`config.mk`:
```
export PLATFORM = asap7
export DESIGN_NAME = radio_deser_flat
export DESIGN_NICKNAME = d
export VERILOG_FILES = /design/src/rtl/radio_deser_pkg.sv /design/src/rtl/radio_deser_if.sv /design/src/rtl/deser_shift.sv /design/src/rtl/radio_deser.sv /design/src/flat_wrapper.sv
export SDC_FILE = /design/constraint.sdc
export NUM_CORES = 1
export LEC_CHECK = 0
export BUFFER_PORTS_ARGS = -buffer_cell BUFx2_ASAP7_75t_R
export CAP_MARGIN = 20
export CELL_PAD_IN_SITES_DETAIL_PLACEMENT = 1
export CELL_PAD_IN_SITES_GLOBAL_PLACEMENT = 2
export CORE_ASPECT_RATIO = 1.2
export CORE_MARGIN = 1
export CORE_UTILIZATION = 40
export CORNER = BC
export CTS_CLUSTER_DIAMETER = 40
export DETAILED_ROUTE_END_ITERATION = 8
export PLACE_DENSITY = 0.91
export SKIP_LAST_GASP = 1
export SYNTH_ARGS = -nofsm -noshare
export SYNTH_HDL_FRONTEND = slang
export SYNTH_SLANG_ARGS = --single-unit
```
`constraint.sdc`:
```
# times in ps, capacitances in fF
create_clock -name fast_clk -period 456 [get_ports fast_clk]
set_input_delay 22.8 -clock fast_clk [delete_from_list [all_inputs] [get_ports fast_clk]]
set_output_delay 22.8 -clock fast_clk [all_outputs]
set_load 3 [all_outputs]
```
`src/rtl/radio_deser_pkg.sv`:
```
// Shared definitions for the radio serial link: word geometry, field layout and lock states.
// Also used by the radio-side serializer, so keep field positions in sync with it.
package radio_deser_pkg;

    localparam int unsigned WORD_W    = 8;
    localparam int unsigned BIT_CNT_W = 3;
    localparam int unsigned FIELD_W   = 2;
    localparam int unsigned ERR_CNT_W = 8;

    // Field LSB positions inside a word
    localparam int unsigned R0_I_LSB = 6;
    localparam int unsigned R0_Q_LSB = 4;
    localparam int unsigned R1_I_LSB = 2;
    localparam int unsigned R1_Q_LSB = 0;

    typedef enum logic [1:0] {
        ST_HUNT    = 2'd0,
        ST_CONFIRM = 2'd1,
        ST_LOCKED  = 2'd2
    } lock_state_e;

    function automatic logic [FIELD_W-1:0] get_field(input logic [WORD_W-1:0] w,
                                                     input int unsigned lsb);
        return FIELD_W'(w >> lsb);
    endfunction

endpackage

```
`src/rtl/radio_deser_if.sv`:
```
// Serial input and parallel word/status bus of the radio deserializer.
interface radio_deser_if;
    import radio_deser_pkg::*;

    logic                 data_in;
    logic                 sync_in;
    logic [WORD_W-1:0]    word_out;
    logic [FIELD_W-1:0]   r0_i;
    logic [FIELD_W-1:0]   r0_q;
    logic [FIELD_W-1:0]   r1_i;
    logic [FIELD_W-1:0]   r1_q;
    logic                 word_valid;
    logic                 locked;
    logic                 sync_err;
    logic [ERR_CNT_W-1:0] err_count;

    modport master (
        output data_in, sync_in,
        input  word_out, r0_i, r0_q, r1_i, r1_q, word_valid, locked, sync_err, err_count
    );

    modport slave (
        input  data_in, sync_in,
        output word_out, r0_i, r0_q, r1_i, r1_q, word_valid, locked, sync_err, err_count
    );

endinterface

```
`src/rtl/deser_shift.sv`:
```
// LSB-first serial-to-parallel shifter with a parallel-load output word register.
module deser_shift
    import radio_deser_pkg::*;
(
    input  logic              clk,
    input  logic              rst,
    input  logic              bit_in,
    input  logic              load,
    output logic [WORD_W-1:0] word
);

    // Holds the previous WORD_W-1 bits; the newest bit lands in the MSB on load
    logic [WORD_W-2:0] sr;

    always_ff @(posedge clk or posedge rst) begin
        if (rst) begin
            sr   <= '0;
            word <= '0;
        end else begin
            sr <= {bit_in, sr[WORD_W-2:1]};
            if (load) begin
                word <= {bit_in, sr};
            end
        end
    end

endmodule

```
`src/rtl/radio_deser.sv`:
```
// Radio deserializer: frame lock FSM (hunt/confirm/locked with flywheel) and word emission.
module radio_deser
    import radio_deser_pkg::*;
#(
    parameter int unsigned LOCK_COUNT   = 4,
    parameter int unsigned UNLOCK_COUNT = 2
) (
    input  logic          fast_clk,
    input  logic          rst,
    radio_deser_if.slave  bus
);

    localparam int unsigned GOOD_W = $clog2(LOCK_COUNT + 1);
    localparam int unsigned MISS_W = $clog2(UNLOCK_COUNT + 1);
    localparam logic [GOOD_W-1:0]    GOOD_LAST = GOOD_W'(LOCK_COUNT - 1);
    localparam logic [MISS_W-1:0]    MISS_LAST = MISS_W'(UNLOCK_COUNT - 1);
    localparam logic [BIT_CNT_W-1:0] BIT_LAST  = BIT_CNT_W'(WORD_W - 1);
    localparam logic [ERR_CNT_W-1:0] ERR_MAX   = '1;

    lock_state_e          state;
    logic [BIT_CNT_W-1:0] bit_cnt;
    logic [GOOD_W-1:0]    good_cnt;
    logic [MISS_W-1:0]    miss_cnt;
    logic                 word_valid;
    logic                 locked;
    logic                 sync_err;
    logic [ERR_CNT_W-1:0] err_count;
    logic [WORD_W-1:0]    word_q;

    logic expected_c;
    logic err_c;
    logic load_c;

    // While locked, a framing error is a missing sync on the expected edge or a sync anywhere else
    always_comb begin
        expected_c = (bit_cnt == '0);
        err_c      = (state == ST_LOCKED) && (expected_c ^ bus.sync_in);
        load_c     = (state == ST_LOCKED) && (bit_cnt == BIT_LAST);
    end

    always_ff @(posedge fast_clk or posedge rst) begin
        if (rst) begin
            state      <= ST_HUNT;
            bit_cnt    <= '0;
            good_cnt   <= '0;
            miss_cnt   <= '0;
            word_valid <= 1'b0;
            locked     <= 1'b0;
            sync_err   <= 1'b0;
        end else begin
            word_valid <= load_c;
            sync_err   <= err_c;
            bit_cnt    <= bit_cnt + BIT_CNT_W'(1);
            unique case (state)
                ST_HUNT: begin
                    if (bus.sync_in) begin
                        bit_cnt  <= BIT_CNT_W'(1);
                        good_cnt <= GOOD_W'(1);
                        if (LOCK_COUNT <= 1) begin
                            state  <= ST_LOCKED;
                            locked <= 1'b1;
                        end else begin
                            state <= ST_CONFIRM;
                        end
                    end
                end
                ST_CONFIRM: begin
                    if (expected_c) begin
                        if (!bus.sync_in) begin
                            state    <= ST_HUNT;
                            good_cnt <= '0;
                        end else if (good_cnt == GOOD_LAST) begin
                            state  <= ST_LOCKED;
                            locked <= 1'b1;
                        end else begin
                            good_cnt <= good_cnt + GOOD_W'(1);
                        end
                    end else if (bus.sync_in) begin
                        // Early sync: restart confirmation on the new alignment
                        bit_cnt  <= BIT_CNT_W'(1);
                        good_cnt <= GOOD_W'(1);
                    end
                end
                ST_LOCKED: begin
                    // Flywheel: alignment is never moved while locked
                    if (expected_c) begin
                        if (bus.sync_in) begin
                            miss_cnt <= '0;
                        end else if (miss_cnt == MISS_LAST) begin
                            state    <= ST_HUNT;
                            locked   <= 1'b0;
                            miss_cnt <= '0;
                            good_cnt <= '0;
                        end else begin
                            miss_cnt <= miss_cnt + MISS_W'(1);
                        end
                    end
                end
                default: begin
                    state  <= ST_HUNT;
                    locked <= 1'b0;
                end
            endcase
        end
    end

    // Saturating framing error counter
    always_ff @(posedge fast_clk or posedge rst) begin
        if (rst) begin
            err_count <= '0;
        end else if (err_c && (err_count != ERR_MAX)) begin
            err_count <= err_count + ERR_CNT_W'(1);
        end
    end

    deser_shift u_shift (
        .clk    (fast_clk),
        .rst    (rst),
        .bit_in (bus.data_in),
        .load   (load_c),
        .word   (word_q)
    );

    assign bus.word_out   = word_q;
    assign bus.r0_i       = get_field(word_q, R0_I_LSB);
    assign bus.r0_q       = get_field(word_q, R0_Q_LSB);
    assign bus.r1_i       = get_field(word_q, R1_I_LSB);
    assign bus.r1_q       = get_field(word_q, R1_Q_LSB);
    assign bus.word_valid = word_valid;
    assign bus.locked     = locked;
    assign bus.sync_err   = sync_err;
    assign bus.err_count  = err_count;

endmodule

```
`src/flat_wrapper.sv`:
```
// flat-port wrapper written by rule: the top's interface ports become plain ports
module radio_deser_flat import radio_deser_pkg::*;
#(
    parameter int unsigned LOCK_COUNT   = 4,
    parameter int unsigned UNLOCK_COUNT = 2
)
  (fast_clk, rst, bus_data_in, bus_sync_in, bus_word_out, bus_r0_i, bus_r0_q, bus_r1_i, bus_r1_q, bus_word_valid, bus_locked, bus_sync_err, bus_err_count);
  radio_deser_if bus_i ();
  input  logic fast_clk;
  input  logic rst;
  input wire logic [$bits(bus_i.data_in)-1:0] bus_data_in;
  input wire logic [$bits(bus_i.sync_in)-1:0] bus_sync_in;
  output wire logic [$bits(bus_i.word_out)-1:0] bus_word_out;
  output wire logic [$bits(bus_i.r0_i)-1:0] bus_r0_i;
  output wire logic [$bits(bus_i.r0_q)-1:0] bus_r0_q;
  output wire logic [$bits(bus_i.r1_i)-1:0] bus_r1_i;
  output wire logic [$bits(bus_i.r1_q)-1:0] bus_r1_q;
  output wire logic [$bits(bus_i.word_valid)-1:0] bus_word_valid;
  output wire logic [$bits(bus_i.locked)-1:0] bus_locked;
  output wire logic [$bits(bus_i.sync_err)-1:0] bus_sync_err;
  output wire logic [$bits(bus_i.err_count)-1:0] bus_err_count;
  assign bus_i.data_in = bus_data_in;
  assign bus_i.sync_in = bus_sync_in;
  assign bus_word_out = bus_i.word_out;
  assign bus_r0_i = bus_i.r0_i;
  assign bus_r0_q = bus_i.r0_q;
  assign bus_r1_i = bus_i.r1_i;
  assign bus_r1_q = bus_i.r1_q;
  assign bus_word_valid = bus_i.word_valid;
  assign bus_locked = bus_i.locked;
  assign bus_sync_err = bus_i.sync_err;
  assign bus_err_count = bus_i.err_count;
  radio_deser #(.LOCK_COUNT(LOCK_COUNT), .UNLOCK_COUNT(UNLOCK_COUNT)) u_core (.fast_clk(fast_clk), .rst(rst), .bus(bus_i));
endmodule
```
== Word-level counts from Yosys, hierarchy flattened ==
Cells that the tools add are included.
Storage, ports and cells
  bits in read-only memories: 0
  latch bits: 0
  output and inout port bits: 27
  register bits after elaboration: 36
  input port bits: 4
  RAM bits: 0
  memories kept: 0
  word-level logic and storage cells: 69
Operators by class
  multipliers: 0
  $add $sub $neg: 4
  bitwise logic cells: 2
  mux-type cells: 28
  div/mod/pow operators: 0
  reductions and logical operators: 10
  shifts and indexed selects: 0
  magnitude comparators: 0
  eq/ne operators: 15
Operators with widths (count)
  $mux W3: 9
  $mux W2: 9
  $pmux W3 S3: 1
  $add A8 B1 Y8 const B: 1
  $ne A2 B2 Y1 const B: 4
  $ne A8 B8 Y1 const B: 1
  $reduce_and A7 Y1: 1
  $add A3 B1 Y3 const B: 2
  $mux W1: 6
  $ne A2 B1 Y1 const B: 3
  $pmux W2 S3: 1
  $pmux W3 S2: 1
  $reduce_and A6 Y1: 1
  $reduce_and A5 Y1: 1
  $eq A2 B1 Y1 const B: 2
  $ne A4 B4 Y1 const B: 1
  $eq A3 B2 Y1 const B: 1
  $eq A3 B3 Y1 const B: 1
  $logic_and A1 B1 Y1: 3
  $logic_not A3 Y1: 1
  $ne A3 B2 Y1 const B: 1
  $pmux W1 S3: 1
  $reduce_bool A3 Y1: 1
  $add A2 B1 Y2 const B: 1
  other kinds (5): 5

== Logic depth before layout (Yosys ltp) ==
  depth after elaboration: 5
  depth in mapped cells: 7
  mapped depth without buffers: 5

== Cells and area by module ==
From an unflattened synthesis, not the netlist that was laid out.
Second synthesis, totals
  cell total of the unflattened synthesis: 177
  area total of the unflattened synthesis: 26.113 sq um
Modules (own cells, without submodules)
  radio_deser: seq. area each 7.961 sq um, area an instance 17.875 sq um, cells an instance 127, times used 1
  deser_shift: seq. area each 5.686 sq um, area an instance 8.238 sq um, cells an instance 50, times used 1

== Least setup slack after synthesis ==
OpenSTA, ideal clock, no wires.
  path kind: register -> register
  start: register u_core.bit_cnt[0]
  end: register u_core.err_count[2] (netlist: u_core.bus.err_count[2])
  setup slack: 259.2 ps
  buffers on the path: 0
  arrival: 181.4 ps
  library setup time: 15.4 ps
  clock period less this slack: 196.8 ps
  cell stages (with the launch flop): 6
  data required time: 440.6 ps
  path through: DFFASRHQNx1 -> NAND3x2 -> XNOR2x2 -> OR3x2 -> OR3x1 -> XNOR2x1
Between the ends
  cells in the longest elaborated chain, start to end: 4
Ends and longest elaborated chain
  start: declaration: RTL line radio_deser.sv:21  | logic [BIT_CNT_W-1:0] bit_cnt;
  start signal: assignment: RTL line radio_deser.sv:53  | bit_cnt <= bit_cnt + BIT_CNT_W'(1);
  $logic_not A3 Y1: RTL line radio_deser.sv:36  | expected_c = (bit_cnt == '0);
  $xor A1 B1 Y1: RTL line radio_deser.sv:37  | err_c = (state == ST_LOCKED) && (expected_c ^ bus.sync_in);
  $logic_and A1 B1 Y1: RTL line radio_deser.sv:37
  $logic_and A1 B1 Y1: RTL line radio_deser.sv:111  | end else if (err_c && (err_count != ERR_MAX)) begin
  end signal: assignment: RTL line radio_deser.sv:112  | err_count <= err_count + ERR_CNT_W'(1);
  end: declaration: RTL line radio_deser.sv:27  | logic [ERR_CNT_W-1:0] err_count;
Every way passes these cells.
A chain may end at the register's enable or synchronous reset.

== Final worst setup path ==
  start: register u_core.state[1]
  end: register u_core.err_count[2] (netlist: u_core.bus.err_count[2])
Between the ends
  cells in the longest elaborated chain, start to end: 3
Ends and longest elaborated chain
  start: declaration: RTL line radio_deser.sv:20  | lock_state_e state;
  start signal: assignment: RTL line radio_deser.sv:43  | state <= ST_HUNT;
  start signal: assignment: RTL line radio_deser.sv:60  | state <= ST_LOCKED;
  start signal: assignment: RTL line radio_deser.sv:63  | state <= ST_CONFIRM;
  $eq A2 B2 Y1: RTL line radio_deser.sv:37
  $logic_and A1 B1 Y1: RTL line radio_deser.sv:37
  $logic_and A1 B1 Y1: RTL line radio_deser.sv:111
Every way passes these cells.

==> impl_metrics.yaml <==
timing:
  rsz_0062_raised_after_global_routing: "false"
  final.setup.tns_ps: 0
  hold_violations: 0
  final-max-slew-violation-count: 0
  timing.final.crit_period_ps: 216
  fin_worst_skew_ps: 3.30
  tightestPinTransition_ps: 116
  fin_crit_sh_pct: 47.4
  max_freq_mhz: 4630
  setup_viol: 0
  slew_headroom_pct: 63.6
yosys:
  synth-simple-area-share_pct: 21.1
  ys_async_sr_fraction_pct: 100
  synth_compound_area_share_pct: 12.8
  postSynthCellCount: 172
  netlist_top_cells_area: "DFFASRHQNx1 (54%), INVx1 (5.5%), OR3x1 (5.5%), OA21x2 (5.2%), BUFx2 (3.2%)"
  synth_ff_type: "DFFASRHQNx1"
  synth_largest_type_area_fraction_pct: 53.7
  synth_comb_area_leader: "simple AND/OR/NAND/NOR gates"
  ys_seq_elements: 36
  synthDominantAreaCellType: "DFFASRHQNx1"
  post_synth.cell_area_avg_um2: 0.148
  yosys.area_share.xor_xnor_pct: 2.58
  post_synth_instance_area_um2: 25.4
  sequential_to_total_area_share_from_yosys_stat_pct: 53.7
  yosys_warnings: 1
  adder_cell_share_of_the_synthesized_area_pct: 0
  yosys.cell_types.count: 29
floorplan:
  dieHeight_um: 10.7
  floorplan.initialDensity_pct: 40.6
  number_of_rows_created_at_floorplan: 32
  design.die.area_um2: 99.5
  io_pins: 31
  core_region_area_um2: 62.5
  die_width_um: 9.28
global_route:
  number_of_global_route_vias_before_repair: 1584
  grt_first_pass_wirelength_um: 690
  busiest_layer: "M2"
  m2_usage_pct: 11.3
  gr-usage-m3_pct: 10.8
  grt.m4_usage_pct: 2.04
  global_route.overflow_total: 0
  overall_track_demand_over_capacity_in_global_routing_pct: 5.40
  grt_start_max_net_pins: 37
clock_tree:
  cts-buffers-inserted: 5
  clkLatencyLatePin_ps: 37
  clk_pin_slew_worst_paths_ps: 24
  clock_tree_from_tritoncts: "done"
  cts_setup_buffers: 0
  cts.sinks: 36
  cts_root_buffer: "BUFx2"
  cts-root-to-sink-buffers: 2
  cts_htree_levels: 2
cells_and_area:
  layoutNonFillerInstCount: 298
  n_antenna_cell: 0
  final_common_cell: "BUFx2"
  layout.cells.most_common_list: "BUFx2 (37), DFFASRHQNx1 (36), TIEHIx1 (36)"
  area_growth_syn_to_layout_pct: 22.4
  drive_gt1_share_pct: 29.1
  final_net_count: 238
power:
  power.clock.fraction_pct: 34.4
  p_int_mw: 0.143
  comb_power_share_pct: 17.6
  p_seq_share_pct: 48.0
  vdd_drop_max_mv: 1.86
  p_sw_share_pct: 31.4
  power_density_nw_per_um2: 6710
  power_switching_mw: 0.0656
  leakage_nw: 14.9
drt:
  post_drt_wl_per_cell_um: 1.35
  detailedRoute.firstPassIterationCount: 3
  vias: 1604
  wirelength_um: 402
  drc: 0
  viasPerCell: 5.38
  postRouteAntennaNets: 0
  detailedRoute.firstIterationViolations: 17
worst_setup_path:
  critPathMaxFanout: 14
  endpoint_kind: "flip-flop"
  setup.worst_path.class: "flip-flop to flip-flop"
  worstPathArrival_ps: 240
  slowest_stage: "DFFASRHQNx1"
  setup.worst_path.start_class: "flip-flop"
  timing.critical_path.cells: "INVx3, NAND2x1, OR3x2, OR3x1, XNOR2x1"
  worstPathRequired_ps: 480
  cp_slowest_stage_delay_ps: 67
place:
  dpl.hpwl_um: 300
  placed_cells_incl_taps: 288
  routabilityCongestion: 0.515
  io_buffers: 30
job:
  drv_cap: 0
status:
  run_status: "completed"
min_path:
  hold_class: "input port to flip-flop"
==> metrics by stage <==
stage | area (um2) | hold slack [ps] | setup slack, ps | total power, mW | utilization [%]
2_1_floorplan | 26.9 | 12.8 | 259 | 0.133 | -
3_3_place_gp | 30.0 | 25.3 | 245 | 0.138 | 48.0
3_5_place_dp | 30.0 | 25.3 | 243 | 0.139 | 48.0
4_1_cts | 30.9 | 6.75 | 240 | 0.210 | 49.4
5_1_grt | 31.1 | 6.09 | 230 | 0.215 | 49.8
6_report | 31.1 | 7.57 | 240 | 0.209 | 49.8
==> path summary, 6_finish.rpt <==
kind                            cells past startpoint                             endpoint                            from  slack [ps]
min in group asynchronous                           2   u_core.u_shift.word[1]$_DFFE_PP0P_                             rst           8
worst min register to register                      1       u_core.u_shift.sr[3]$_DFF_PP0_  u_core.u_shift.sr[4]$_DFF_PP0_          33
worst max-delay path                                5  u_core.bus.err_count[2]$_DFFE_PP0P_     u_core.state[1]$_DFFE_PP0P_         240
max in group asynchronous                           3       u_core.u_shift.sr[5]$_DFF_PP0_                             rst         380
worst max register to register                      5  u_core.bus.err_count[2]$_DFFE_PP0P_     u_core.state[1]$_DFFE_PP0P_         240
worst min-delay path                                3       u_core.u_shift.sr[6]$_DFF_PP0_                     bus_data_in           8
==> metal layers <==
layer	wire length, um	part of all wire, %
M2	162	40
M3	198	49
M4	22	5.5
M5	19	4.7
M6	0	0
M7	0	0
==> flip-flops by register name, indices dropped and copies added, names as in the netlist <==
signal	flops
u_core.bus.err_count	8
u_core.bit_cnt	3
u_core.bus.sync_err	1
u_core.state	2
u_core.good_cnt	3
u_core.bus.locked	1
u_core.miss_cnt	2
u_core.bus.word_valid	1
u_core.u_shift.word	8
u_core.u_shift.sr	7
==> cells in the mapped netlist, types with 2 or more instances <==
cell type / count
OR3x1: 16
AOI21x1: 2
NAND2x1: 6
OAI21x1: 5
XNOR2x2: 2
NOR2x1: 9
BUFx2: 11
AO21x1: 8
AND3x1: 5
OR4x1: 4
AND2x2: 5
AOI221x1: 2
DFFASRHQNx1: 36
OR2x2: 2
BUFx3: 2
OA21x2: 13
INVx1: 32
==> repair_timing <==
action,CTS,global route
gates resized for setup,0,0
hold endpoints to repair,1,0
hold buffers,2,0
==> power by group through the flow <==
stage / combinational, mW / sequential (mW) / clock, mW
finish: 0.0367 / 0.100 / 0.0718
global route: 0.0388 / 0.101 / 0.0759
CTS: 0.0361 / 0.100 / 0.0734
detailed placement: 0.0355 / 0.103 / 0
global placement: 0.0355 / 0.103 / 0
floorplan: 0.0331 / 0.100 / 0
==> logic make-up (layout without fill, tap and decap cells) <==
kind of cell,Yosys count,count (layout)
and+or+nand+nor,55,55
buffers and inverters,46,73
DFF,36,36
AOI/OAI and AO/OA,30,30
xor gates and xnor gates,4,4
other,1,36
==> critical path: cells and delay by family (launching register included) <==
family                 cells  cell delay [ps]
XOR/XNOR                   1               10
AND/OR/NAND/NOR            3              105
flip-flops                 1               67
buffers and inverters      1               19
==> cell type report <==
class	instances	area [um2]
clock buffer	7	0.714
multi-input combinational	89	9.27
sequential	36	13.6
tap	64	1.87
inverter	33	1.47
timing repair buffer	33	2.57
tie	36	1.57
fill	450	31.4
(Power assumes the default switching activity.)
